### src/rtl/dmem_arbiter_pkg.sv
// Shared types and constants for the data-memory arbiter: bus commands,
// tag-table entry layout, grant encoding and a small popcount helper.
package dmem_arbiter_pkg;

  localparam logic [1:0] BUS_NONE  = 2'd0;
  localparam logic [1:0] BUS_LOAD  = 2'd1;
  localparam logic [1:0] BUS_STORE = 2'd2;

  localparam int TAG_W         = 4;
  localparam int NUM_TAGS      = 15;
  localparam int DEF_LQ_IDX_W  = 3;

  typedef struct packed {
    logic                    valid;
    logic [DEF_LQ_IDX_W-1:0] idx;
  } DMEM_TAG_ENTRY;

  typedef enum logic [1:0] {
    GNT_NONE = 2'd0,
    GNT_LD   = 2'd1,
    GNT_ST   = 2'd2
  } DMEM_GRANT;

  // Tag 0 means "no tag" on the bus, so only entries 1..15 are ever counted.
  function automatic logic [TAG_W-1:0] popcount_tags(input logic [NUM_TAGS:1] v);
    logic [TAG_W-1:0] n;
    n = '0;
    for (int i = 1; i <= NUM_TAGS; i++) begin
      n = n + TAG_W'(v[i]);
    end
    return n;
  endfunction

endpackage

### src/rtl/dmem_arbiter_if.sv
// Request, memory-bus and load-response signals of the data-memory arbiter.
// master = the arbiter itself, slave = the pipeline/memory environment.
interface dmem_arbiter_if #(
  parameter int XLEN     = 32,
  parameter int LQ_IDX_W = 3
);
  logic                ld_req_valid;
  logic [XLEN-1:0]     ld_req_addr;
  logic [LQ_IDX_W-1:0] ld_req_idx;
  logic                ld_req_ready;

  logic                st_req_valid;
  logic [XLEN-1:0]     st_req_addr;
  logic [XLEN-1:0]     st_req_data;
  logic                st_req_ready;

  logic                squash;

  logic [1:0]          proc2Dmem_command;
  logic [XLEN-1:0]     proc2Dmem_addr;
  logic [XLEN-1:0]     proc2Dmem_data;
  logic [3:0]          Dmem2proc_response;
  logic [3:0]          Dmem2proc_tag;
  logic [XLEN-1:0]     Dmem2proc_data;

  logic                ld_resp_valid;
  logic [LQ_IDX_W-1:0] ld_resp_idx;
  logic [XLEN-1:0]     ld_resp_data;
  logic [3:0]          ld_outstanding;

  modport master (
    input  ld_req_valid, ld_req_addr, ld_req_idx,
    output ld_req_ready,
    input  st_req_valid, st_req_addr, st_req_data,
    output st_req_ready,
    input  squash,
    output proc2Dmem_command, proc2Dmem_addr, proc2Dmem_data,
    input  Dmem2proc_response, Dmem2proc_tag, Dmem2proc_data,
    output ld_resp_valid, ld_resp_idx, ld_resp_data, ld_outstanding
  );

  modport slave (
    output ld_req_valid, ld_req_addr, ld_req_idx,
    input  ld_req_ready,
    output st_req_valid, st_req_addr, st_req_data,
    input  st_req_ready,
    output squash,
    input  proc2Dmem_command, proc2Dmem_addr, proc2Dmem_data,
    output Dmem2proc_response, Dmem2proc_tag, Dmem2proc_data,
    input  ld_resp_valid, ld_resp_idx, ld_resp_data, ld_outstanding
  );
endinterface

### src/rtl/dmem_tag_table.sv
// Tag-indexed table of outstanding loads: memory tag -> load-queue slot.
// Free is applied before alloc so a recycled tag keeps its new owner.
module dmem_tag_table
  import dmem_arbiter_pkg::*;
#(
  parameter int LQ_IDX_W = 3
) (
  input  logic                clock,
  input  logic                reset,
  input  logic                alloc_en,
  input  logic [TAG_W-1:0]    alloc_tag,
  input  logic [LQ_IDX_W-1:0] alloc_idx,
  input  logic                free_en,
  input  logic [TAG_W-1:0]    free_tag,
  input  logic                flush,
  input  logic [TAG_W-1:0]    lookup_tag,
  output logic                lookup_valid,
  output logic [LQ_IDX_W-1:0] lookup_idx,
  output logic [TAG_W-1:0]    count
);

  // Slot 0 exists only so tag 0 indexes safely; it is never set.
  logic [15:0]         valid_q;
  logic [LQ_IDX_W-1:0] idx_q [16];

  always_ff @(posedge clock or negedge reset) begin
    if (!reset) begin
      valid_q <= '0;
      for (int i = 0; i < 16; i++) begin
        idx_q[i] <= '0;
      end
    end else if (flush) begin
      valid_q <= '0;
    end else begin
      if (free_en && free_tag != '0) begin
        valid_q[free_tag] <= 1'b0;
      end
      if (alloc_en && alloc_tag != '0) begin
        assert (!valid_q[alloc_tag] || (free_en && free_tag == alloc_tag))
          else $error("dmem_tag_table: load accepted with tag %0d already in use", alloc_tag);
        valid_q[alloc_tag] <= 1'b1;
        idx_q[alloc_tag]   <= alloc_idx;
      end
    end
  end

  assign lookup_valid = valid_q[lookup_tag];
  assign lookup_idx   = idx_q[lookup_tag];
  assign count        = popcount_tags(valid_q[NUM_TAGS:1]);

endmodule

### src/rtl/dmem_arbiter.sv
// Grants the shared data-memory port to the load unit or the store drain,
// tracks accepted load tags and returns load data to its load-queue slot.
module dmem_arbiter
  import dmem_arbiter_pkg::*;
#(
  parameter int XLEN          = 32,
  parameter int LQ_IDX_W      = 3,
  parameter int MAX_LD_OUT    = 8,
  parameter int MAX_ST_STREAK = 4
) (
  input  logic           clock,
  input  logic           reset,
  dmem_arbiter_if.master bus
);

  localparam int STREAK_W = $clog2(MAX_ST_STREAK + 1);

  DMEM_GRANT           grant;
  logic                ld_elig;
  logic                prio_ld;
  logic                mem_accept;
  logic                ld_acc;
  logic                st_acc;
  logic [1:0]          cmd;
  logic [XLEN-1:0]     addr;
  logic [XLEN-1:0]     wdata;

  logic [STREAK_W-1:0] st_streak;
  logic [TAG_W-1:0]    outstanding;
  logic                tag_hit;
  logic [LQ_IDX_W-1:0] tag_idx;

  logic                resp_valid_q;
  logic [LQ_IDX_W-1:0] resp_idx_q;
  logic [XLEN-1:0]     resp_data_q;

  always_comb begin
    ld_elig = bus.ld_req_valid && (outstanding < TAG_W'(MAX_LD_OUT)) && !bus.squash;
    prio_ld = (st_streak == STREAK_W'(MAX_ST_STREAK));
    grant   = GNT_NONE;
    if (!reset) begin
      grant = GNT_NONE;
    end else if (bus.st_req_valid && !(prio_ld && ld_elig)) begin
      grant = GNT_ST;
    end else if (ld_elig) begin
      grant = GNT_LD;
    end
  end

  always_comb begin
    cmd   = BUS_NONE;
    addr  = '0;
    wdata = '0;
    case (grant)
      GNT_LD: begin
        cmd  = BUS_LOAD;
        addr = bus.ld_req_addr;
      end
      GNT_ST: begin
        cmd   = BUS_STORE;
        addr  = bus.st_req_addr;
        wdata = bus.st_req_data;
      end
      default: ;
    endcase
  end

  assign mem_accept = (grant != GNT_NONE) && (bus.Dmem2proc_response != 4'd0);
  assign ld_acc     = mem_accept && (grant == GNT_LD);
  assign st_acc     = mem_accept && (grant == GNT_ST);

  dmem_tag_table #(.LQ_IDX_W(LQ_IDX_W)) u_tag_table (
    .clock        (clock),
    .reset        (reset),
    .alloc_en     (ld_acc),
    .alloc_tag    (bus.Dmem2proc_response),
    .alloc_idx    (bus.ld_req_idx),
    .free_en      (tag_hit),
    .free_tag     (bus.Dmem2proc_tag),
    .flush        (bus.squash),
    .lookup_tag   (bus.Dmem2proc_tag),
    .lookup_valid (tag_hit),
    .lookup_idx   (tag_idx),
    .count        (outstanding)
  );

  // Stores only count against fairness while a load is actually waiting.
  always_ff @(posedge clock or negedge reset) begin
    if (!reset) begin
      st_streak <= '0;
    end else if (ld_acc || !bus.ld_req_valid) begin
      st_streak <= '0;
    end else if (st_acc && !prio_ld) begin
      st_streak <= st_streak + STREAK_W'(1);
    end
  end

  // A squash kills the delivery of a tag returning in the same cycle.
  always_ff @(posedge clock or negedge reset) begin
    if (!reset) begin
      resp_valid_q <= 1'b0;
      resp_idx_q   <= '0;
      resp_data_q  <= '0;
    end else begin
      resp_valid_q <= tag_hit && !bus.squash;
      if (tag_hit) begin
        resp_idx_q  <= tag_idx;
        resp_data_q <= bus.Dmem2proc_data;
      end
    end
  end

  assign bus.proc2Dmem_command = cmd;
  assign bus.proc2Dmem_addr    = addr;
  assign bus.proc2Dmem_data    = wdata;
  assign bus.ld_req_ready      = ld_acc;
  assign bus.st_req_ready      = st_acc;
  assign bus.ld_resp_valid     = resp_valid_q;
  assign bus.ld_resp_idx       = resp_idx_q;
  assign bus.ld_resp_data      = resp_data_q;
  assign bus.ld_outstanding    = outstanding;

endmodule

### src/flat_wrapper.sv
// flat-port wrapper written by rule: the top's interface ports become plain ports
module dmem_arbiter_flat import dmem_arbiter_pkg::*;
#(
  parameter int XLEN          = 32,
  parameter int LQ_IDX_W      = 3,
  parameter int MAX_LD_OUT    = 8,
  parameter int MAX_ST_STREAK = 4
)
  (clock, reset, bus_ld_req_valid, bus_ld_req_addr, bus_ld_req_idx, bus_ld_req_ready, bus_st_req_valid, bus_st_req_addr, bus_st_req_data, bus_st_req_ready, bus_squash, bus_proc2Dmem_command, bus_proc2Dmem_addr, bus_proc2Dmem_data, bus_Dmem2proc_response, bus_Dmem2proc_tag, bus_Dmem2proc_data, bus_ld_resp_valid, bus_ld_resp_idx, bus_ld_resp_data, bus_ld_outstanding);
  dmem_arbiter_if #(.XLEN(XLEN), .LQ_IDX_W(LQ_IDX_W)) bus_i ();
  input  logic clock;
  input  logic reset;
  input wire logic [$bits(bus_i.ld_req_valid)-1:0] bus_ld_req_valid;
  input wire logic [$bits(bus_i.ld_req_addr)-1:0] bus_ld_req_addr;
  input wire logic [$bits(bus_i.ld_req_idx)-1:0] bus_ld_req_idx;
  output wire logic [$bits(bus_i.ld_req_ready)-1:0] bus_ld_req_ready;
  input wire logic [$bits(bus_i.st_req_valid)-1:0] bus_st_req_valid;
  input wire logic [$bits(bus_i.st_req_addr)-1:0] bus_st_req_addr;
  input wire logic [$bits(bus_i.st_req_data)-1:0] bus_st_req_data;
  output wire logic [$bits(bus_i.st_req_ready)-1:0] bus_st_req_ready;
  input wire logic [$bits(bus_i.squash)-1:0] bus_squash;
  output wire logic [$bits(bus_i.proc2Dmem_command)-1:0] bus_proc2Dmem_command;
  output wire logic [$bits(bus_i.proc2Dmem_addr)-1:0] bus_proc2Dmem_addr;
  output wire logic [$bits(bus_i.proc2Dmem_data)-1:0] bus_proc2Dmem_data;
  input wire logic [$bits(bus_i.Dmem2proc_response)-1:0] bus_Dmem2proc_response;
  input wire logic [$bits(bus_i.Dmem2proc_tag)-1:0] bus_Dmem2proc_tag;
  input wire logic [$bits(bus_i.Dmem2proc_data)-1:0] bus_Dmem2proc_data;
  output wire logic [$bits(bus_i.ld_resp_valid)-1:0] bus_ld_resp_valid;
  output wire logic [$bits(bus_i.ld_resp_idx)-1:0] bus_ld_resp_idx;
  output wire logic [$bits(bus_i.ld_resp_data)-1:0] bus_ld_resp_data;
  output wire logic [$bits(bus_i.ld_outstanding)-1:0] bus_ld_outstanding;
  assign bus_i.ld_req_valid = bus_ld_req_valid;
  assign bus_i.ld_req_addr = bus_ld_req_addr;
  assign bus_i.ld_req_idx = bus_ld_req_idx;
  assign bus_ld_req_ready = bus_i.ld_req_ready;
  assign bus_i.st_req_valid = bus_st_req_valid;
  assign bus_i.st_req_addr = bus_st_req_addr;
  assign bus_i.st_req_data = bus_st_req_data;
  assign bus_st_req_ready = bus_i.st_req_ready;
  assign bus_i.squash = bus_squash;
  assign bus_proc2Dmem_command = bus_i.proc2Dmem_command;
  assign bus_proc2Dmem_addr = bus_i.proc2Dmem_addr;
  assign bus_proc2Dmem_data = bus_i.proc2Dmem_data;
  assign bus_i.Dmem2proc_response = bus_Dmem2proc_response;
  assign bus_i.Dmem2proc_tag = bus_Dmem2proc_tag;
  assign bus_i.Dmem2proc_data = bus_Dmem2proc_data;
  assign bus_ld_resp_valid = bus_i.ld_resp_valid;
  assign bus_ld_resp_idx = bus_i.ld_resp_idx;
  assign bus_ld_resp_data = bus_i.ld_resp_data;
  assign bus_ld_outstanding = bus_i.ld_outstanding;
  dmem_arbiter #(.XLEN(XLEN), .LQ_IDX_W(LQ_IDX_W), .MAX_LD_OUT(MAX_LD_OUT), .MAX_ST_STREAK(MAX_ST_STREAK)) u_core (.clock(clock), .reset(reset), .bus(bus_i));
endmodule
### config.mk
export PLATFORM = ihp-sg13g2
export DESIGN_NAME = dmem_arbiter_flat
export DESIGN_NICKNAME = d
export VERILOG_FILES = /design/src/rtl/dmem_arbiter_pkg.sv /design/src/rtl/dmem_arbiter_if.sv /design/src/rtl/dmem_tag_table.sv /design/src/rtl/dmem_arbiter.sv /design/src/flat_wrapper.sv
export SDC_FILE = /design/constraint.sdc
export NUM_CORES = 1
export LEC_CHECK = 0
export ABC_CLOCK_PERIOD_IN_PS = 3100
export BUFFER_PORTS_ARGS = -buffer_cell sg13g2_buf_2
export CAP_MARGIN = 0
export CORE_ASPECT_RATIO = 0.6
export CORE_MARGIN = 22
export CORE_UTILIZATION = 40
export CTS_BUF_LIST = sg13g2_buf_8
export CTS_CLUSTER_DIAMETER = 30
export DETAILED_ROUTE_END_ITERATION = 12
export MAX_ROUTING_LAYER = Metal4
export PLACE_DENSITY_LB_ADDON = 0.2
export SYNTH_ARGS = -nofsm -noshare
export SYNTH_HDL_FRONTEND = slang
export SYNTH_SLANG_ARGS = --single-unit
### constraint.sdc
create_clock -name clock -period 3.1 [get_ports clock]
set_clock_uncertainty 0.15 [all_clocks]
set_input_delay 0.31 -clock clock [delete_from_list [all_inputs] [get_ports clock]]
set_output_delay 0.31 -clock clock [all_outputs]
set_load 0.05 [all_outputs]
; Word level (Yosys, flattened, before mapping)
; Index checks and enable logic that the tools add are counted.
[op_classes]
add_sub_neg = 15
n_lt_le_gt_ge = 8
eq_ne = 3
n_mux = 24
bitwise_logic = 6
n_reduce_logical = 24
[ops]
columns = operator, count
row1 = $mux W16, 4
row2 = $pmux W32 S2, 1
row3 = $bwmux W48, 1
row4 = $add A4 B1 Y4, 11
row5 = $mux W32, 1
row6 = $and A16 B16 Y16, 1
row7 = $not A16 Y16, 1
row8 = $or A16 B16 Y16, 1
row9 = $mux W3, 5
row10 = $logic_and A1 B1 Y1, 14
row11 = $bmux W3 S4, 1
row12 = $demux W3 S4, 1
row13 = $ge A5 B5 Y1 const B, 2
row14 = $lt A4 B5 Y1 const B, 2
row15 = $not A4 Y5, 2
row16 = $demux W1 S4, 2
row17 = $ge A4 B1 Y1 const B, 2
row18 = $reduce_bool A4 Y1, 2
row19 = $lt A5 B1 Y1 const B, 1
row20 = $add A3 B1 Y4, 1
row21 = $bmux W1 S4, 1
row22 = $logic_not A1 Y1, 4
row23 = $lt A4 B4 Y1 const B, 1
row24 = $mux W1, 4
row25 = other kinds (12), 14
[word_totals]
ff_bits = 103
in_bits = 144
out_inout_bits = 108
word_cells = 101

; Depth between registers and ports, before layout
; Gate-level depths: netlist of the first run.
[logic_depth]
ltp_word = 28
depth_mapped = 17
mapped_depth_nobuf = 11

; By module
; From an unflattened synthesis of the first run, not the netlist that was laid out.
[unflattened]
hier_cells = 598
area_unflattened_um2 = 10802.7
[modules_own_cells]
columns = module, n_inst, cells_per_inst, area_each_um2
row1 = dmem_tag_table, 1, 346, 6566.1
row2 = dmem_arbiter, 1, 252, 4236.6

; Least setup slack after synthesis of the first run
; No wires, ideal clock.
[synth_timing]
path_kind = register -> output
from = register u_core.u_tag_table.valid_q[6]
to = output bus_proc2Dmem_data[10]
arrival_ns = 2.236
required_ns = 2.640
slack_ns = 0.404
path_stages_with_launch = 17
n_path_buf = 6
cell_sequence = dfrbpq_1 -> buf_8 -> xnor2_1 -> xnor2_1 -> xnor2_1 -> buf_8 -> xnor2_1 -> and2_1 -> buf_8 -> or2_2 -> a22oi_1 -> or4_2 -> a221oi_1 -> buf_4 -> buf_16 -> buf_8 -> and2_1
[synth_between]
elab_chain_len = 20
elab_cells_between_ends = 21
[synth_lines]
columns = item, line_no
row1 = start: declaration, dmem_tag_table.sv:23  ; logic [15:0] valid_q;
row2 = start signal: assignment, dmem_tag_table.sv:28  ; valid_q <= '0;
row3 = start signal: assignment, dmem_tag_table.sv:33  ; valid_q <= '0;
row4 = start signal: indexed assignment, dmem_tag_table.sv:36  ; valid_q[free_tag] <= 1'b0;
row5 = $add A4 B1 Y4 (*) (10 in a row), dmem_arbiter_pkg.sv:29  ; n = n + TAG_W'(v[i]);
row6 = $lt A4 B4 Y1 (*), dmem_arbiter.sv:38  ; ld_elig = bus.ld_req_valid && (outstanding < TAG_W'(MAX_LD_OUT)) && !bus.squash;
row7 = $logic_and A1 B1 Y1 (*) (2 in a row), dmem_arbiter.sv:38
row8 = $logic_and A1 B1 Y1, dmem_arbiter.sv:43  ; end else if (bus.st_req_valid && !(prio_ld && ld_elig)) begin
row9 = $logic_not A1 Y1, dmem_arbiter.sv:43
row10 = $logic_and A1 B1 Y1, dmem_arbiter.sv:43
row11 = $mux W2 (*), dmem_arbiter.sv:43
row12 = $mux W2 (*), dmem_arbiter.sv:41  ; if (!reset) begin
row13 = $eq A2 B2 Y1 (*), dmem_arbiter.sv:54  ; case (grant)
row14 = $mux W32 (*), dmem_arbiter.sv:54
row15 = end: declaration, flat_wrapper.sv:24  ; output wire logic [$bits(bus_i.proc2Dmem_data)-1:0] bus_proc2Dmem_data;
; Mark *: on every way between the ends. The rest lies on a longest branch, timed or not.

; Worst setup path after layout of the first run
[layout_timing]
from = register u_core.u_tag_table.valid_q[10]
to = output bus_proc2Dmem_addr[18]
[layout_between]
elab_chain_len = 16
elab_cells_between_ends = 18
[layout_lines]
columns = item, line_no
row1 = $add A4 B1 Y4 (*) (6 in a row), dmem_arbiter_pkg.sv:29
row2 = $lt A4 B4 Y1 (*), dmem_arbiter.sv:38
row3 = $logic_and A1 B1 Y1 (*) (2 in a row), dmem_arbiter.sv:38
row4 = $logic_and A1 B1 Y1, dmem_arbiter.sv:43
row5 = $logic_not A1 Y1, dmem_arbiter.sv:43
row6 = $logic_and A1 B1 Y1, dmem_arbiter.sv:43
row7 = $mux W2 (*), dmem_arbiter.sv:43
row8 = $mux W2 (*), dmem_arbiter.sv:41
row9 = $eq A2 B2 Y1 / $eq A2 B1 Y1 (equally long branches), dmem_arbiter.sv:54
row10 = $pmux W32 S2 (*), dmem_arbiter.sv:54
row11 = end: declaration, flat_wrapper.sv:23  ; output wire logic [$bits(bus_i.proc2Dmem_addr)-1:0] bus_proc2Dmem_addr;
; Marked as above.

==> results of run 1 <==
sequential cells by signal, summed over array words and instances, names as in the netlist:
| name | flops |
|---|---|
| u_core.bus.ld_resp_data | 32 |
| u_core.bus.ld_resp_idx | 3 |
| u_core.st_streak | 3 |
| u_core.u_tag_table.valid_q | 16 |
| u_core.u_tag_table.idx_q | 45 |
| u_core.bus.ld_resp_valid | 1 |
critical path, delay by kind of cell (launching register included):
kind | cells | cell delay [ns]
AO/OA/AOI/OAI | 4 | 0.54
buffers and inverters | 6 | 0.66
AND/OR/NAND/NOR | 3 | 0.54
flip-flops | 1 | 0.19
XOR/XNOR | 3 | 0.41
kinds of logic after synthesis:
kind of cell	Yosys count	share of synthesized area
compound gates	104	0.0972
mux	100	0.200
buf+inv	101	0.0921
xor+xnor	18	0.0243
flops	100	0.456
simple gates	147	0.130
layer usage:
metal	part of all wire	global-route usage
Metal2	0.45	0.178
Metal3	0.52	0.159
Metal4	0.030	0.000205
Metal5	0	-
cells in the final DEF, fill, tap and decap left out, drive strengths merged:
cell type,netlist,routed
a22oi,40,40
and2,42,42
dfrbpq,100,100
nand4,6,6
xnor2,18,18
mux4,17,17
nor2,19,19
buf,60,353
nand3,16,16
and3,9,9
nor2b,10,10
or4,2,2
a21oi,28,28
and4,3,3
nand3b,2,2
o21ai,29,29
a221oi,3,3
nor4,6,6
a21o,4,4
inv,41,53
nand2,11,11
nand2b,8,8
or2,9,9
nor3,4,4
mux2,83,83
area by class of cell:
cell class	count	area (µm²)	share of cell area
clock inverter	12	65.3	0.00458
sequential	100	4910	0.344
multi-input combinational	369	4880	0.342
timing repair buffer	336	3780	0.265
clock buffer	17	401	0.0281
inverter	41	223	0.0157
metrics by stage:
step / std cells / worst slack (ns) / hold slack, ns / setup TNS, ns
2_1_floorplan: 570 / 0.404 / 0.106 / 0
3_3_place_gp: 833 / 0.254 / 0.133 / 0
3_5_place_dp: 833 / 0.122 / 0.133 / 0
4_1_cts: 868 / 0.00870 / 0.0942 / 0
5_1_grt: 875 / -0.108 / 0.0871 / -2.98
6_report: 875 / 0.0557 / 0.104 / 0
worst max-delay path by stage:
stage,endpoint,start,depth (start not counted)
after floorplan,bus_proc2Dmem_data[10],u_core.u_tag_table.valid_q[6],16
after global placement,bus_proc2Dmem_addr[19],u_core.u_tag_table.valid_q[6],16
after detailed placement,bus_proc2Dmem_addr[31],u_core.u_tag_table.valid_q[6],16
after CTS,bus_proc2Dmem_addr[31],u_core.u_tag_table.valid_q[6],16
after global routing,bus_proc2Dmem_addr[14],u_core.u_tag_table.valid_q[10],16
final,bus_proc2Dmem_addr[18],u_core.u_tag_table.valid_q[10],16
power groups by stage:
| stage | sequential (W) | combinational (W) | clock [W] |
|---|---|---|---|
| after global routing | 0.00205 | 0.000751 | 0.000791 |
| after detailed placement | 0.00205 | 0.000651 | 0 |
| after floorplan | 0.00217 | 0.000298 | 0 |
| final | 0.00204 | 0.000715 | 0.000729 |
| after global placement | 0.00205 | 0.000645 | 0 |
| after CTS | 0.00204 | 0.000656 | 0.000745 |
what timing repair did:
action | 4_1_cts | 5_1_grt
cloned | 0 | 0
gates resized for setup | 5 | 131
pin swaps | 3 | 26
setup endpoints to repair | 60 | 76
setup buffers | 6 | 7
==> results list, run 1 <==
- Cells after synthesis: 570
- Summed instance area of the synthesized netlist: ~11000 µm²
* Worst slew pin tran: approximately 0.31 ns
- Series of cell instances along the critical path: xnor2_1 -> xnor2_1 -> xnor2_1 -> buf_2 -> and3_1 -> nor4_2 -> a21o_1 -> a22oi_1 -> or4_2 -> a221oi_1 -> buf_2 -> buf_8 -> buf_2 -> a22oi_1 -> inv_1 -> buf_8
* Highest attainable clock frequency: about 0.33 GHz
* Metal2 wire length: about 14000 µm
- The final number of max-transition violations came to 0.
* Clock Power Share: 0.210
* Core occupancy in the finished layout: 0.541
* Crit Path Class: flip-flop to primary output
* Antenna violations before repair: 0
- After detailed routing, the total wire length is approximately 30000 µm.
- The count of nets left with antenna violations once routing finished came out at 0.
- Overflow left after global routing: 0
- TritonCTS built the clock tree.
* Routed wire per std cell: roughly 34 µm
* Clock tree buffer depth: 2
- Entering global routing, the biggest net connects 17 pins.
- Violations in the final reports: fanout limit
* Total of buffers placed on input and output ports: between 200 and 300
* Library cell with the largest summed area after synthesis: sg13g2_dfrbpq_1
- The analysis attributes to net switching a power of 0.000780 W.
* Avg Vias per Cell: 6.18
- The flow ran to the end, but the final reports show violations.
- Number of I/O pins: 252
* Final count of negative-setup-slack endpoints: 0
- The total count of hold-check failures in the final report came to 0.
- For this run, the number of Yosys warnings is 1.
- The tool flagged a number of max-cap violations equal to 0.
- The worst setup path is launched from a flip-flop.
- CTS root buf: sg13g2_buf_8
* Global-route wire length before repair: around 42000 µm
- The floorplan step defined a die boundary enclosing approximately 44000 µm².
* Drt pass-1 iters: 5
* P&R area growth vs syn: 32.5%
* Part of the total power dissipated in sequential elements: 0.585
- Chip Height: about 170 µm
* Dominant synthesized flop cell: sg13g2_dfrbpq_1
* X dimension of the die: 256 µm
* Hold worst-path end: u_core.u_tag_table.valid_q[14]
- The worst hold path begins at bus_squash.
- Headroom to the max-slew limit came out at 0.877.
- Clock slew at the register clock pins of the worst setup and hold paths: 0.03 ns
* Metal4 wire len: 903 µm
- Critical-path maximum fanout: 8
- Net count, final: between 1k and 1.5k
* Later-pin clock latency in the skew report: around 0.23 ns
- Final Power: 0.00348 W
- Switching power as a share of total power: 0.224
- For this design the static power due to leakage is 876 nW.
* Number of fill cells: 1406
- Worst hold path type: input pin to flip-flop
- Core outline area: 26300 µm²
- Type of element capturing the critical path: primary output
- Averaged over all synthesized cells, the footprint is between 15 and 20 µm².
- The initial utilization of the core area, before any placement, comes to 0.408.
- The initialized floorplan defines 33 standard-cell rows.
- 0 antenna diodes ended up in the layout.
- Most common cell in the netlist: sg13g2_dfrbpq_1
* HPWL after DPL: approximately 24000 µm
* Clock Sinks: 100
- In the final layout, the share of cells above drive strength 1 is 0.349.
- TritonCTS created 17 clock buffers.
* Number of library cell types mapped by synthesis: 34
- The placed instances occupy a cell area of 12800 µm².
- Synthesis produced a netlist with a net count of 714.
- The worst register-to-register path ends at u_core.u_tag_table.idx_q[11].
* Setup repair after global routing missed its margin: yes
- The internal portion of the total power is approximately 0.0027 W.
- Detailed-route via count: about 5.4k
- Area share of the largest cell type after synthesis: 0.456
- The worst register-to-register path begins at u_core.u_tag_table.valid_q[10].
- H-tree depth reported by CTS: 4
- Logic gate share of total power: 0.205
* Period minus WS final: roughly 3.0 ns
- The finished cells cover 14300 µm².
* # Taps: 0
* Critical path required time: 2.64 ns
- The number of global-route vias before repair was 5680.
* Overall Global Routing Usage: 0.117
* Hold Crit Depth: 2
- In the finished design, the share of the clock period the worst path needs comes to 0.982.
- The routed design uses between 15000 and 20000 µm of Metal3 wire.
- Post-synthesis sequential area ratio: 0.456
* FF-to-FF setup slack: ~0.28 ns
- Largest stage delay on the critical path: 0.30 ns
* Number of design-rule violations left by the first detailed-router iteration: ~250
* Leading post-synthesis cells by instance count: sg13g2_dfrbpq_1, sg13g2_mux2_1, sg13g2_and2_1
- The max-fanout violation count is 1.
- At the end of routability-driven placement, the weighted congestion stood at ~0.83.
- At the worst endpoint, the arrival time is 2.58 ns.
* Yosys reg bits: 100
- In the routed design, unresolved DRC markers number 0.
- On the critical path, the stage with the largest delay is an instance of sg13g2_or4_2.
- Cell types occupying the most area after synthesis: sg13g2_dfrbpq_1, sg13g2_mux2_1, sg13g2_mux4_1, sg13g2_a22oi_1, sg13g2_and2_1
* R2r worst-path depth: 17
* Peak VDD IR: roughly 0.0071 V
- Cts hold-fix bufs: 0
- Pwr Density: around 240 nW/µm²
Note: power is estimated with default switching activity, not from simulation.
==> inputs of run 2 (changes only) <==
Settings changed: ABC_AREA set to 1, CTS_CLUSTER_DIAMETER 30 to unset.
==> run 2 against run 1 <==
Compared with the run above: the flow finishes with violations (fanout limit, setup timing); register-to-register slack lost 0.02 ns; sequential share of layout area is 1.7 points higher; power shrank 8.7%; largest cell class unchanged; synthesized cell count rose by 11%; setup slack worse by 0.058 ns.
==> results list, run 2 <==
- The startpoint identified for the worst hold timing path is bus_squash.
- Maximum number of pins on one net before global-route repair: 17 (unchanged)
- The worst-case hold slack was 0.0817 ns (-0.0227 ns).
- Post-synthesis sequential area ratio: 0.505 (+0.0495)
* H-tree depth reported by CTS: 4 (unchanged)
- The final setup slack of the worst path is -0.00199 ns (-0.0576 ns).
* Critical path origin: u_core.u_tag_table.valid_q[8]
- The path class of the tightest hold or removal check is input pin to flip-flop.
* CTS tree: done
- Number of I/O pins: 252 (unchanged)
* Area share of the largest cell type after synthesis: 0.505 (+0.0495)
- Final count of negative-setup-slack endpoints: 1 (+1)
* N_diodes: 0 (unchanged)
* Worst slew pin tran: 0.340 ns (+0.0332 ns)
- Dominant synthesized flop cell: sg13g2_dfrbpq_1
* Overall Global Routing Usage: 0.124 (+0.00714)
* Clock slew at the register clock pins of the worst setup and hold paths: 0.03 ns (about the same)
- Core outline area: 23500 µm² (-11%)
- The tightest slew margin relative to the limit was 0.864 (-0.0132).
- Final Routed Wirelength: 28300 µm (-5.0%)
* Clock Sinks: 100 (unchanged)
- The starting DRC count in detailed routing came to 228 (-10%).
- The hold buffer count at cts was 0 (unchanged).
* Chip Height: 165 µm (-3.7%)
* Period minus WS final: 3.10 ns (+0.0576 ns)
* Overflow left after global routing: 0 (unchanged)
- The post-layout net count was 1098 (+8.8%).
- STA classifies the critical path endpoint as a primary output.
- The wire length of the first global-routing pass is 40500 µm (-2.5%).
- Crit Path Class: flip-flop to primary output
- XOR/XNOR Fraction of Synth Area: 0.0210 (-0.00335)
- The count of different cell masters after synthesis was 28 (-18%).
* Most common cell in the netlist: sg13g2_nand2_1
* Critical path required time: 2.64 ns (about the same)
- Summed instance area of the synthesized netlist: 9700 µm² (-9.8%)
- The root buffer cell chosen for the clock tree is sg13g2_buf_8.
- The largest fanout on the critical path came to 7 (-1).
- The synthesized netlist net count came to 775 (+8.5%).
- The standard-cell row count is 31 (-6.1%).
- The number of standard cells in the layout, taps in and fillers out is 964 (+10%).
* Drt pass-1 iters: 4 (-1)
- The number of instances in the placed design was 911 (+9.4%).
- The number of global-route vias before repair was 5816 (+2.4%).
- Final hold violation count: 0 (unchanged)
* Compound-cell area share of the yosys netlist: 0.159 (+0.0615)
- Setup repair after global routing could not meet its margin everywhere.
- Count of max-cap constraint violations: 0 (unchanged)
- sg13g2_dfrbpq_1 takes more of the synthesized area than any other cell.
- The gate count of the mapped netlist is 631 (+11%).
- The final number of max-transition violations came to 0 (unchanged).
- Average cell area after synthesis: 15.4 µm² (-19%)
- Core occupancy in the finished layout: 0.577 (+0.0358)
- By area, the combinational part of the netlist is dominated by simple AND/OR/NAND/NOR gates.
- Final cycle utilization of the critical path: 1.00 (+0.0186)
- Worst slack at placement: 0.134 ns (+0.0118 ns)
- Total of buffers placed on input and output ports: 251 (unchanged)
* X dimension of the die: 245 µm (-4.2%)
* P&R area growth vs syn: 39.8%
- Count of yosys warnings during synthesis: 1 (unchanged)
- The die area was 40300 µm² (-7.7%).
- Area fraction in and, or, nand and nor cells after synthesis: 0.191 (+0.0609)
* Share of synthesized area spent on multiplexers: 0.0599 (-0.140)
- The detailed-route DRC error count was 0 (unchanged).
- Post-detailed-route count of antenna-violating nets: 0 (unchanged)
* Yosys reg bits: 100 (unchanged)
- The number of tap cells inserted came to 0 (unchanged).
* Cell types occupying the most area after synthesis: sg13g2_dfrbpq_1, sg13g2_o21ai_1, sg13g2_nand2_1, sg13g2_mux2_1, sg13g2_inv_1
* Max reg flops: 45 (unchanged)
* Pwr Density: 234 nW/µm² (-4.0%)
- u_core.u_tag_table.idx_q holds more flip-flops than any other register.
* Peak VDD IR: 0.00500 V (-30%)
- Worst Path Arrival: 2.64 ns (+0.06 ns)
- Leaving out fill and tap cells, the most frequent cell in the layout is sg13g2_buf_2.
- The ratio of cells with drive above 1 in the final layout was 0.355 (+0.00620).
* Top library cells by usage in the layout, fill and taps aside: sg13g2_buf_2, sg13g2_dfrbpq_1, sg13g2_nand2_1
- Number of clock buffers inserted by TritonCTS: 17 (unchanged)
- The detailed-route vias per instance came to 5.63 (-8.9%).
- HPWL after DPL: 22800 µm (-3.9%)
- The maximum buffer depth of the clock tree was 2 (unchanged).
* Leakage power total: 717 nW (-18%)
- Antenna violations before repair: 0 (unchanged)
* Run status: finished with violations
* Final GP Congestion: 0.844 (+1.7%)
- Reg-to-reg startpoint: u_core.u_tag_table.valid_q[8]
* Crit start category: flip-flop
- The max-fanout violation count came to 1 (unchanged).
- Starting Density: 0.413 (+0.00437)
- Later-pin clock latency in the skew report: 0.24 ns (about the same)
- Violations in the final reports: fanout limit, setup timing
* Final Power: 0.00318 W (-8.7%)
* Highest attainable clock frequency: 0.322 GHz (-1.9%)
* Leading post-synthesis cells by instance count: sg13g2_nand2_1, sg13g2_dfrbpq_1, sg13g2_o21ai_1
- The wire length per cell came to 29.4 µm (-14%).
- The total number of vias was 5427 (+0.37%).
run 2: final timing paths:
check	end	slack (ns)	depth (start not counted)
max reg2reg	u_core.u_tag_table.idx_q[25]	0.26	23
min	u_core.u_tag_table.valid_q[3]	0.08	2
max	bus_proc2Dmem_addr[25]	-0.002	23
min in group asynchronous	u_core.bus.ld_resp_data[3]	0.15	1
min reg2reg	u_core.u_tag_table.idx_q[21]	0.14	2
max in group asynchronous	u_core.bus.ld_resp_data[10]	1.48	6
run 2: report_power, final:
group	internal, W	total (W)	switching, W
sequential	0.00189	0.00192	0.0000361
clock	0.000412	0.000741	0.000329
combinational	0.000201	0.000515	0.000315
total	0.00250	0.00318	0.000679
run 2: routing by layer:
metal,wire length [µm],vias to the layer above,global-route usage
Metal5,0,-,-
Metal4,427,0,0
Metal3,13600,86,0.159
Metal2,14400,2525,0.200
Metal1,-,2816,-
run 2: layout make-up:
| class | instances | area [µm²] |
|---|---|---|
| Clock buffer | 17 | 401 |
| Clock inverter | 12 | 65.3 |
| Fill cell | 1282 | 9950 |
| Inverter | 74 | 417 |
| Multi-Input combinational cell | 431 | 4270 |
| Sequential cell | 100 | 4900 |
| Timing Repair Buffer | 330 | 3510 |
run 2: logic make-up (layout without fill, tap and decap cells):
group,after synthesis,after routing
DFF,100,100
muxes,32,32
xor gates and xnor gates,14,14
AOI/OAI and AO/OA,163,163
and+or+nand+nor,222,222
buffers and inverters,100,433
run 2: metrics by stage:
step	setup TNS, ns	cell area [µm²]
after floorplan	0	9700
after global placement	0	12200
after detailed placement	0	12200
after CTS	-0.00226	12800
after global routing	-9.29	13600
final	-0.00199	13600
run 2: worst max-delay path: stages (launching register included):
cell and delay [ns]:
sg13g2_dfrbpq_1 0.22, sg13g2_xnor2_1 0.14, sg13g2_xnor2_1 0.13, sg13g2_buf_2 0.12, sg13g2_nand3_1 0.08, sg13g2_nand3_1 0.06
sg13g2_buf_4 0.10, sg13g2_inv_1 0.04, sg13g2_a21oi_2 0.07, sg13g2_xnor2_1 0.13, sg13g2_xnor2_1 0.14, sg13g2_xnor2_1 0.11
sg13g2_nor2b_2 0.10, sg13g2_nor2b_2 0.06, sg13g2_nor2b_1 0.05, sg13g2_nor2b_2 0.07, sg13g2_nand3_1 0.14, sg13g2_nand2_1 0.08
sg13g2_nand2_2 0.06, sg13g2_buf_8 0.09, sg13g2_buf_1 0.07, sg13g2_buf_1 0.07, sg13g2_o21ai_1 0.11, sg13g2_buf_4 0.16
run 2: repair_timing:
| action | CTS | global route |
|---|---|---|
| resized for setup | 31 | 106 |
| endpoints found under the setup margin | 64 | 119 |
| setup buffers | 7 | 18 |
| pin swaps | 4 | 11 |
